===== config.mk =====
export PLATFORM = asap7
export DESIGN_NAME = sub8u_serial_inv
export DESIGN_NICKNAME = d
export VERILOG_FILES = /design/src/rtl/sub8u_serial_inv.sv
export SDC_FILE = /design/constraint.sdc
export NUM_CORES = 1
export LEC_CHECK = 0
export BUFFER_PORTS_ARGS = -buffer_cell BUFx2_ASAP7_75t_R
export CAP_MARGIN = 20
export CORE_ASPECT_RATIO = 0.5
export CORE_MARGIN = 2
export CORE_UTILIZATION = 35
export CORNER = TC
export DETAILED_ROUTE_END_ITERATION = 12
export GPL_TIMING_DRIVEN = 0
export HOLD_SLACK_MARGIN = 8.0
export SYNTH_ARGS = -nofsm -noshare
export SYNTH_HDL_FRONTEND = slang
export SYNTH_SLANG_ARGS = --single-unit
export TNS_END_PERCENT = 30

===== constraint.sdc =====
# times in ps, capacitances in fF
create_clock -name clk -period 500 [get_ports clk]
set_input_delay 50 -clock clk [delete_from_list [all_inputs] [get_ports clk]]
set_output_delay 50 -clock clk [all_outputs]
set_load 5 [all_outputs]

===== src/rtl/sub8u_serial_inv.sv =====
// Bit-serial inverse of the 8-bit unsigned adder: B = SUM - A, LSB first over 9 cycles.
// Define SUB8U_DMR_EN to add a lockstep NAND-form borrow chain that raises fault on mismatch.
module sub8u_serial_inv (
    input  logic       clk,
    input  logic       rst_n,
    input  logic       in_valid,
    output logic       in_ready,
    input  logic [8:0] sum,
    input  logic [7:0] a,
    output logic       out_valid,
    input  logic       out_ready,
    output logic [7:0] b,
    output logic       underflow,
    output logic       overrange,
    output logic       fault
);

    // Handshakes: a transfer happens on a rising edge where valid & ready are both high;
    // in_ready is high only in IDLE, out_valid only in DONE, so they never overlap.
    typedef enum logic [1:0] {IDLE, RUN, DONE} state_t;

    state_t     state, state_next;
    logic [8:0] s_reg;
    logic [8:0] a_reg;
    logic [8:0] d_reg;
    logic       br;
    logic [3:0] cnt;
    logic       s_bit, x_bit, d_bit, br_next;
    logic       accept;

    always_comb begin
        s_bit   = s_reg[0];
        x_bit   = a_reg[0];
        d_bit   = s_bit ^ x_bit ^ br;
        br_next = (~s_bit & x_bit) | (~(s_bit ^ x_bit) & br);
    end

    always_comb begin
        state_next = state;
        in_ready   = 1'b0;
        out_valid  = 1'b0;
        accept     = 1'b0;
        case (state)
            IDLE: begin
                in_ready = 1'b1;
                if (in_valid) begin
                    accept     = 1'b1;
                    state_next = RUN;
                end
            end
            RUN: begin
                if (cnt == 4'd8) state_next = DONE;
            end
            DONE: begin
                out_valid = 1'b1;
                if (out_ready) state_next = IDLE;
            end
            default: state_next = IDLE;
        endcase
    end

    always_ff @(posedge clk) begin
        if (!rst_n) state <= IDLE;
        else        state <= state_next;
    end

    always_ff @(posedge clk) begin
        if (!rst_n) begin
            s_reg <= '0;
            a_reg <= '0;
            d_reg <= '0;
            br    <= 1'b0;
            cnt   <= '0;
        end else if (accept) begin
            s_reg <= sum;
            a_reg <= {1'b0, a};
            d_reg <= '0;
            br    <= 1'b0;
            cnt   <= '0;
        end else if (state == RUN) begin
            s_reg <= s_reg >> 1;
            a_reg <= a_reg >> 1;
            d_reg <= {d_bit, d_reg[8:1]};
            br    <= br_next;
            cnt   <= cnt + 4'd1;
        end
    end

    // D and br are frozen outside RUN, so results hold until the next acceptance clears them.
    assign b         = d_reg[7:0];
    assign underflow = br;
    assign overrange = d_reg[8] & ~br;

`ifdef SUB8U_DMR_EN
    logic br2, br2_next, d2_bit, err;

    always_comb begin
        d2_bit   = s_bit ^ x_bit ^ br2;
        br2_next = ~(~(~s_bit & x_bit) & ~(~(s_bit ^ x_bit) & br2));
    end

    always_ff @(posedge clk) begin
        if (!rst_n) begin
            br2 <= 1'b0;
            err <= 1'b0;
        end else if (accept) begin
            br2 <= 1'b0;
            err <= 1'b0;
        end else if (state == RUN) begin
            br2 <= br2_next;
            if ((d2_bit != d_bit) || (br2 != br)) err <= 1'b1;
        end
    end

    assign fault = err;
`else
    assign fault = 1'b0;
`endif

endmodule


---- Word level (Yosys, flattened, before mapping) ----
Cells that the tools add are included.
cells by class
  bitwise logic cells ..................... 10
  $add $sub $neg .......................... 1
  reduce and logical (&&, ||, !) cells .... 4
  equal/unequal tests ..................... 6
  multiplexer cells ....................... 12
operator list
  kind                                                                   number
  9-bit 2-to-1 mux                                                       2
  8-bit 2-to-1 mux                                                       2
  2-bit 2-to-1 mux                                                       3
  2-bit inequality test, second input constant                           3
  2-bit one-hot mux with 3 select lines                                  1
  4-bit by 1-bit adder with 4-bit output, second input constant          1
  4-bit equality test, second input constant                             1
  1-bit 2-to-1 mux                                                       4
  1-bit inverter                                                         4
  1-bit bitwise AND                                                      3
  3-bit AND reduction                                                    1
  2-bit by 1-bit equality test with 1-bit output, second input constant  1
  2-bit equality test, second input constant                             1
  2-bit zero test                                                        1
  2-bit nonzero test                                                     1
  2-bit OR reduction                                                     1
  1-bit XOR                                                              2
  1-bit OR                                                               1
word-level totals
  output and inout port bits .............. 13
  word-level logic and storage cells ...... 39
  register bits after elaboration ......... 33
  bits of input ports ..................... 21

---- Logic depth before layout (Yosys ltp) ----
Gate-level depths: netlist of the first run.
  depth after elaboration ................. 4
  gate-level depth with buffers ........... 6
  depth with buffers taken out ............ 4

---- Worst setup path after synthesis of the first run ----
No wires, ideal clock.
  path kind ............................... flip-flop to flip-flop
  start ................................... register state[0]
  end ..................................... register br (netlist: underflow)
  stages on the path, launching flop included .. 6
  setup time .............................. 20.3 ps
  slack ................................... 285.0 ps
  arrival ................................. 194.7 ps
  buffers on the path ..................... 1
  period minus slack after synthesis ...... 215.0 ps
  data required time ...................... 479.7 ps
  cell sequence ........................... DFFHQNx1 -> AND2x4 -> NAND2x1 -> AND2x2 -> BUFx6f -> OA211x2
between the ends
  cells in the longest elaborated chain, start to end .. 3
  elaborated cells on any way between the ends .. 4
  those cells by class .................... eq/ne (1); mux (1); reduce/logical (2)
ends and longest elaborated chain
  what                          RTL line  RTL
  start, declared               22        state_t state, state_next;
  start signal, assigned        64        else state <= state_next;
  2-bit zero test               43        case (state)
  1-bit 2-to-1 mux              43
  2-bit OR reduction (no line)  n/a
  end signal, assigned          84        br <= br_next;
  end, declared                 26        logic br;
Several ways; a longest one is shown, not always the timed one.
A chain may end at the register's enable or synchronous reset.

---- Worst setup path in the final report of the first run ----
  start ................................... register state[0]
  end ..................................... output in_ready
between the ends
  cells in the longest elaborated chain, start to end .. 2
ends and longest elaborated chain
  what              RTL line  RTL
  2-bit zero test   43
  1-bit 2-to-1 mux  43
  end, declared     7         output logic in_ready,
Every way passes these cells.

==> results_dict.tcl, run 1 <==
set metrics [dict create \
    crit_arrival_ps 243 \
    cts_tree "built" \
    p_leak_nw 24.85 \
    wirelength_m2_um 189 \
    yosysTopAreaCellShare 0.4198 \
    cts.sinks 33 \
    power.density_nw_per_um2 6513 \
    n_fill_cell 318 \
    gp_congestion 0.5215 \
    clkTransAtPathRegs_ps 21 \
    synth.area.top_cells "DFFHQNx1 42%, OA21x2 8.0%, AO32x1 7.6%, INVx1 5.7%, NOR2x1 5.7%" \
    initial_core_util 0.3743 \
    worst_pin_slew_ps 69.14 \
    route.detailed.drc 0 \
    finalSetupTns_ps 0 \
    critPathTopFamily "flip-flops" \
    maxCapViolCount 0 \
    critPathKind "reg -> out" \
    min_period_ps 292.9 \
    critPathRequiredTime_ps 450 \
    die_area_um2 150.1 \
    numCtsBuffers 5 \
    cpPeakStageDelay_ps 79 \
    syn_inst 181 \
    rows 20 \
    clock_latency_ps 54 \
    post_cts_resized 0 \
    diodes 0 \
    cts_hold_buf 0 \
    grt_max_degree 11 \
    overflow 0 \
    path_depth 3 \
    dpl.hpwl_um 330.6 \
    critical_path.cell_chain "AND2x4 -> BUFx2 -> BUFx2" \
    end_kind "output pin" \
    drt-initial-drc-count 20 \
    wl_m4_um 30 \
    postCtsSetupBuffers 0 \
    status "completed" \
    antenna_left 0 \
    routed_wl_um 443 \
    syn2layout_area_growth_pct 19.08 \
    synth-seq-cells 33 \
    synth_cell_types 25 \
    cts-htree-levels 2 \
    worst-path-buf-inv 2 \
    r2r_slack_ps 270 \
    ys.flop_type "DFFHQNx1" \
    finClkSkew_ps 2.834 \
    layout-drive-gt1-share 0.4591 \
    setup.worst_path.start_class "register" \
    drt_pass1_iterations 3 \
    relSlewSlack 0.7839 \
    clock_path_buffers 2 \
    grtUsageTotal 0.03535 \
    avgViaCountPerCell 6.085 \
    crit_start "state[0]" \
    async_reset_ff_frac 0 \
    ios 34 \
    rsz0062_at_grt "false" \
    wl_m3_um 194 \
    ys_seq_area_frac 0.4198 \
    cts-root-buf "BUFx4" \
    syn-num-nets 203 \
    rr_worst_depth 5 \
    slew_violations 0 \
    syn-cell-area_um2 22.92 \
    hold_violations 0 \
    setup-violations-final 0 \
    nets 241 \
    critPathSlowestCell "DFFHQNx1" \
    portBuffers 31 \
    grt_first_pass_wirelength_um 687 \
    core_area_um2 61.24 \
    die_h_um 9.722 \
    r2r_end "d_reg[5]" \
    crit_path_frequent_cell "BUFx2" \
    grt_pass1_vias 1472 \
    cp-endpoint "in_ready" \
    yosys.area.top_type "DFFHQNx1" \
    finalWorstSetupSlack_ps 207.1 \
    peakVddDrop_uv 1676 \
    r2r_start "state[0]" \
    vias 1582 \
    die_x_um 15.44 \
    dp_slack_ps 268.0 \
    syn_avg_cell_area_um2 0.1266 \
    cp_max_fo 10 \
    period_share 0.5858 \
    yosysWarnings 1 \
    wire_per_inst_um 1.704 \
    timing.fmax_mhz 3414 \
    hold_path.class "in -> reg" \
]
## power by group
group,total (mW),internal [mW],switching (mW)
sequential,0.0859,0.0831,0.00277
clock,0.0602,0.0337,0.0265
combinational,0.0317,0.0165,0.0151
total,0.178,0.133,0.0444
## Yosys cell counts (2+ instances only)
cell type,instances
OA211x2,11
DFFHQNx1,33
AO21x1,8
AND2x2,6
BUFx2,13
AND2x4,2
AO32x1,15
INVx1,30
AND3x1,6
BUFx6f,6
NAND2x1,4
BUFx3,3
OA21x2,18
NOR2x1,15
## how the worst min path moves through the flow
| stage | start | endpoint | cells past startpoint |
|---|---|---|---|
| finish | a[7] | a_reg[7] | 3 |
| global route | a[7] | a_reg[7] | 3 |
| CTS | a[7] | a_reg[7] | 3 |
| detailed placement | cnt[2] | cnt[2] | 2 |
| global placement | cnt[2] | cnt[2] | 2 |
| floorplan | cnt[2] | cnt[2] | 2 |
## routing by layer
metal,vias up,part of all wire,track usage
M6,0,0,0
M2,810,0.43,0.07372
M5,0,0.063,0.02002
M1,670,-,-
M7,-,0,0
M4,30,0.068,0.01624
M3,72,0.44,0.06391
## logic make-up after synthesis
kind of cell               count (synthesis)  share of synthesized area
AOI/OAI and AO/OA                         54                     0.2538
xor gates and xnor gates                   2                    0.01463
adders and majority gates                  1                   0.008906
buffers and inverters                     53                     0.1514
DFF                                       33                     0.4198
other                                      1                   0.001908
and+or+nand+nor                           37                     0.1495
## cell usage in the layout, fill, tap and decap left out, drive strengths merged, types with 2 or more instances in the layout
cell,instances
AND2,8
AND3,6
AO21,8
AO32,15
BUF,61
DFFHQN,33
INV,31
NAND2,4
NOR2,15
OA21,18
OA211,11
XNOR2,2
## per-stage QoR
stage | std cells | total power, mW | util | instance area, µm² | hold WS, ps
2_1_floorplan | 181 | 0.1142 | - | 22.92 | 66.27
3_3_place_gp | 252 | 0.1206 | 0.4302 | 26.35 | 68.25
3_5_place_dp | 252 | 0.1209 | 0.4302 | 26.35 | 68.83
4_1_cts | 260 | 0.1794 | 0.4457 | 27.29 | 31.08
5_1_grt | 260 | 0.1829 | 0.4457 | 27.29 | 30.12
6_report | 260 | 0.1778 | 0.4457 | 27.29 | 32.26
## layout make-up
cell class | instances | area (µm²) | share of cell area
Buffer | 22 | 2.085 | 0.07639
Clock buffer | 8 | 0.9477 | 0.03472
Inverter | 31 | 1.385 | 0.05075
Multi-Input combinational cell | 94 | 9.783 | 0.3584
Sequential cell | 33 | 9.623 | 0.3526
Tap cell | 40 | 1.166 | 0.04273
Tie cell | 1 | 0.04374 | 0.001603
Timing Repair Buffer | 31 | 2.260 | 0.08280
## worst register-to-register path: cells and delay by family (launching register included)
family                 cells  stage delay [ps]
and+or+nand+nor            3               89
DFF                        1               79
AOI/OAI and AO/OA          1               28
buffers and inverters      1               22
(Power assumes the default switching activity.)
==> run 2, diff against run 1 <==
==> constraint.sdc (replaced) <==
# times in ps, capacitances in fF
create_clock -name clk -period 250 [get_ports clk]
set_input_delay 25 -clock clk [delete_from_list [all_inputs] [get_ports clk]]
set_output_delay 25 -clock clk [all_outputs]
set_load 5 [all_outputs]
==> run 2 against run 1 <==
  * Cell count is 0.77% higher
  * Sequential cell count stayed put
  * Clock power is 99% higher
==> results_dict.tcl, run 2 (synthesis gave the netlist of run 1 again) <==
set metrics [dict create \
    status "completed" \
    dp_slack_ps 18.00 \
    stdcell_area_um2 27.47 \
    route.detailed.drc 0 \
    clkTransAtPathRegs_ps 21 \
    rr_worst_depth 7 \
    p_leak_nw 25.08 \
    timing.fmax_mhz 4412 \
    dpl.hpwl_um 330.6 \
    whs_path_depth 4 \
    finClkSkew_ps 2.753 \
    nets 243 \
    seq_area_um2 9.637 \
    slew_violations 0 \
    multiInputGateArea_um2 9.783 \
    hold_end "state[1]" \
    initial_core_util 0.3743 \
    grt_first_pass_wirelength_um 690 \
    core_area_um2 61.24 \
    layout-drive-gt1-share 0.4685 \
    grt_max_degree 11 \
    die_h_um 9.722 \
    ios 34 \
    worst_pin_slew_ps 54.56 \
    setup-violations-final 0 \
    drt_pass1_iterations 3 \
    worstHoldStart "out_ready" \
    relSlewSlack 0.8295 \
    antenna_left 0 \
    end_kind "register" \
    rows 20 \
    vias 1586 \
    syn2layout_area_growth_pct 19.85 \
    n_fill_cell 318 \
    wire_per_inst_um 1.687 \
    finish.utilization 0.4486 \
    avgViaCountPerCell 6.053 \
    finalSetupTns_ps 0 \
    gp_congestion 0.5215 \
    setup.worst_path.start_class "register" \
    routed_wl_um 442 \
    hold_path.class "in -> reg" \
    numCtsBuffers 5 \
    cts_tree "built" \
    grtUsageTotal 0.03549 \
    critPathRequiredTime_ps 293 \
    r2r_end "s_reg[0]" \
    cts.sinks 33 \
    dpl_cell_area_um2 26.35 \
    overflow 0 \
    period_share 0.9066 \
    critPathKind "reg -> reg" \
    finalWorstSetupSlack_ps 23.36 \
    peakVddDrop_uv 3358 \
    cts-root-buf "BUFx4" \
    cp_max_fo 10 \
    cts-htree-levels 2 \
    final_cell_mix "45 x BUFx2, 32 x DFFHQNx1, 30 x INVx1, 18 x OA21x2" \
    portBuffers 31 \
    clock_path_buffers 2 \
    r2r_start "state[0]" \
    die_area_um2 150.1 \
    rsz0062_at_grt "false" \
    grt_pass1_vias 1483 \
    fin_cells 262 \
    final_common_cell "BUFx2" \
    crit_arrival_ps 270 \
    clock_latency_ps 54 \
    r2r_slack_ps 23 \
    diodes 0 \
    power.density_nw_per_um2 12960 \
    hold_violations 0 \
    dp_cells 252 \
    min_period_ps 226.6 \
    die_x_um 15.44 \
    maxCapViolCount 0 \
    drt-initial-drc-count 26 \
]
-- run 2: cell types whose count changed in the layout (fill, tap and decap cells not counted) --
cell and delta:
DFFHQNx2 +1, DFFHQNx1 -1, BUFx2 +1, BUFx3 +1
-- run 2: final cells by class --
type,count,share of cell area
Clock buffer,8,0.03450
Buffer,21,0.07325
Inverter,31,0.05042
Multi-Input combinational cell,94,0.3562
Timing Repair Buffer,34,0.09076
Tap cell,40,0.04246
Tie cell,1,0.001592
Sequential cell,33,0.3508
-- run 2: repair_timing --
| action | CTS | global route |
|---|---|---|
| gates resized for setup | 1 | 0 |
| hold endpoints to repair | 2 | 0 |
| endpoints found under the setup margin | 1 | 1 |
| hold buffers | 2 | 0 |
| setup buffers | 1 | 0 |
-- run 2: critical path, stage by stage (launching register included) --
cell      delay, ps
DFFHQNx2         64
BUFx3            29
INVx3            10
BUFx6f           20
AND2x4           21
BUFx6f           19
AO32x1           26
OA21x2           22
-- run 2: layer usage --
| layer | up-vias | routed length, µm | GRT usage |
|---|---|---|---|
| M5 | 0 | 29 | 0.02056 |
| M4 | 30 | 32 | 0.01624 |
| M3 | 74 | 195 | 0.06431 |
| M7 | - | 0 | 0 |
| M2 | 808 | 185 | 0.07350 |
| M6 | 0 | 0 | 0 |
| M1 | 674 | - | - |
-- run 2: power breakdown --
part	internal [mW]	switching (mW)	total [mW]	leakage (nW)
Clock	0.0673	0.0529	0.120	1.18
Sequential	0.166	0.00496	0.171	7.41
Combinational	0.0335	0.0310	0.0645	16.5
-- run 2: worst max-delay path by stage --
stage / cells after the start / to / from / slack (ps)
finish: 7 / s_reg[0] / state[0] / 23
global route: 7 / a_reg[4] / state[0] / 17
CTS: 3 / in_ready / state[1] / 0.9
detailed placement: 5 / underflow / state[0] / 18
global placement: 5 / d_reg[8] / state[0] / 19
floorplan: 5 / underflow / state[0] / 35
-- run 2: metrics by stage --
step           hold WS, ps  power (mW)
3_5_place_dp         67.11      0.2418
3_3_place_gp         66.76      0.2413
5_1_grt              11.13      0.3667
2_1_floorplan        49.14      0.2284
6_report             13.19      0.3561
4_1_cts              11.94      0.3599
==> run 3, diff against run 2 <==
--- a/config.mk
+++ b/config.mk
@@ -7,6 +7,8 @@
 export LEC_CHECK = 0
 export BUFFER_PORTS_ARGS = -buffer_cell BUFx2_ASAP7_75t_R
 export CAP_MARGIN = 20
+export CELL_PAD_IN_SITES_DETAIL_PLACEMENT = 1
+export CELL_PAD_IN_SITES_GLOBAL_PLACEMENT = 1
 export CORE_ASPECT_RATIO = 0.5
 export CORE_MARGIN = 2
 export CORE_UTILIZATION = 35
@@ -14,6 +16,7 @@
 export DETAILED_ROUTE_END_ITERATION = 12
 export GPL_TIMING_DRIVEN = 0
 export HOLD_SLACK_MARGIN = 8.0
+export PLACE_DENSITY_LB_ADDON = 0.1
 export SYNTH_ARGS = -nofsm -noshare
 export SYNTH_HDL_FRONTEND = slang
 export SYNTH_SLANG_ARGS = --single-unit
==> run 3 against run 2 <==
  * Register-to-register slack hardly changed
  * Non-clock buffer count stayed put
  * Sequential power hardly changed
  * Wire length is 6.3% higher
  * Clock-buffer cell count is 1 lower
  * Cell count is 0.38% lower
  * Final area is 0.85% lower
  * Via count is 2.4% higher
  * Global-route usage is 0.37 points higher
  * Combinational power is 0.8% higher
  * Largest power group unchanged
  * Highest routed layer unchanged
==> results_dict.tcl, run 3 (synthesis gave the netlist of run 1 again) <==
set metrics [dict create \
    overflow 0 \
    hold_path.class "in -> reg" \
    wl_m4_um 38 \
    status "completed" \
    final_common_cell "BUFx2" \
    p_leak_nw 24.74 \
    critPathKind "reg -> reg" \
    layout-drive-gt1-share 0.4661 \
    grt_max_degree 11 \
    gp_congestion 0.5031 \
    final_cell_mix "45 x BUFx2, 32 x DFFHQNx1, 30 x INVx1, 18 x OA21x2" \
    diodes 0 \
    maxCapViolCount 0 \
    n_fill_cell 418 \
    clock_path_buffers 2 \
    cts_tree "built" \
    timing.fmax_mhz 4401 \
    die_x_um 15.44 \
    cts.sinks 33 \
    core_area_um2 61.24 \
    wl_m3_um 199 \
    setup.worst_path.start_class "register" \
    stdcell_area_um2 27.24 \
    clock_latency_ps 54 \
    dpl_cell_area_um2 26.35 \
    cts-root-buf "BUFx4" \
    route.detailed.drc 0 \
    relSlewSlack 0.8324 \
    finalSetupTns_ps 0 \
    die_area_um2 150.1 \
    setup-violations-final 0 \
    wirelength_m2_um 205 \
    power.density_nw_per_um2 12290 \
    peakVddDrop_uv 2971 \
    rows 20 \
    clkTransAtPathRegs_ps 20 \
    min_period_ps 227.2 \
    slew_violations 0 \
    die_h_um 9.722 \
    finClkSkew_ps 2.632 \
    numCtsBuffers 5 \
    critical_path.cell_chain "BUFx3 -> INVx3 -> BUFx6f -> AND2x4 -> BUFx6f -> AO32x1 -> OA21x2" \
    grtUsageTotal 0.03922 \
    syn2layout_area_growth_pct 18.83 \
    wire_per_inst_um 1.801 \
    critPathRequiredTime_ps 293 \
    worst-path-buf-inv 4 \
    ios 34 \
    grt_pass1_vias 1602 \
    portBuffers 31 \
    period_share 0.9089 \
    vias 1624 \
    cts-htree-levels 2 \
    routed_wl_um 470 \
    critPathSlowestCell "DFFHQNx2" \
    drt-initial-drc-count 29 \
    grt_first_pass_wirelength_um 757 \
    drt_pass1_iterations 3 \
    dpl.hpwl_um 351.8 \
    end_kind "register" \
    worst_pin_slew_ps 53.62 \
    nets 243 \
    crit_arrival_ps 270 \
    hold_violations 0 \
    initial_core_util 0.3743 \
    critPathTopFamily "buffers and inverters" \
    crit_path_frequent_cell "BUFx6f" \
    rsz0062_at_grt "false" \
    avgViaCountPerCell 6.222 \
    antenna_left 0 \
    power_mw 0.3347 \
    cp_max_fo 10 \
    cpPeakStageDelay_ps 64 \
]
run 3: changes by cell type in the layout (fill, tap and decap cells not counted), sizes merged:
cell | before | now
BUF | 63 | 62
run 3: tightest hold or removal path: stages:
cell,delay [ps]
BUFx2,13
INVx1,6
AO22x1,19
AND2x2,18
run 3: path summary, 6_finish.rpt:
| path | to | cells past startpoint | slack [ps] | start |
|---|---|---|---|---|
| setup / recovery | s_reg[7] | 7 | 23 | state[0] |
| hold / removal | state[1] | 4 | 13 | out_ready |
| setup reg to reg | s_reg[7] | 7 | 23 | state[0] |
| hold reg to reg | cnt[2] | 2 | 71 | cnt[2] |
run 3: where the power goes:
part	leakage [nW]	internal, mW	switching [mW]
sequential	7.41	0.166	0.00504
combinational	16.5	0.0336	0.0313
clock	0.801	0.0474	0.0508
run 3: area by class of cell:
class | count | area, µm² | share of cell area
plain buffers | 21 | 2.012 | 0.07388
clock buffers | 7 | 0.6998 | 0.02570
inverters | 31 | 1.385 | 0.05086
multi-input cells | 94 | 9.783 | 0.3592
flip-flops and latches | 33 | 9.637 | 0.3539
well taps | 40 | 1.166 | 0.04283
tie cells | 1 | 0.04374 | 0.001606
repair buffers | 34 | 2.508 | 0.09208
run 3: layer usage:
layer / share of wire / GRT usage
M7: 0 / 0
M6: 0 / 0
M5: 0.055 / 0.01786
M4: 0.081 / 0.02371
M3: 0.42 / 0.06652
M2: 0.44 / 0.08543
run 3: stage by stage:
| stage | util | hold slack (ps) | instances | worst slack, ps |
|---|---|---|---|---|
| floorplan | - | 49.14 | 181 | 35.01 |
| global placement | 0.4302 | 66.79 | 252 | 17.24 |
| detailed placement | 0.4302 | 67.37 | 252 | 16.70 |
| CTS | 0.4457 | 12.14 | 262 | 0.1473 |
| global route | 0.4448 | 11.62 | 261 | 15.02 |
| finish | 0.4448 | 12.69 | 261 | 22.76 |
run 3: repair_timing:
action,in CTS,in global routing
hold buffers,2,0
setup buffers,1,0
endpoints found under the setup margin,1,1
gates resized for setup,1,1
endpoints found under the hold margin,2,0
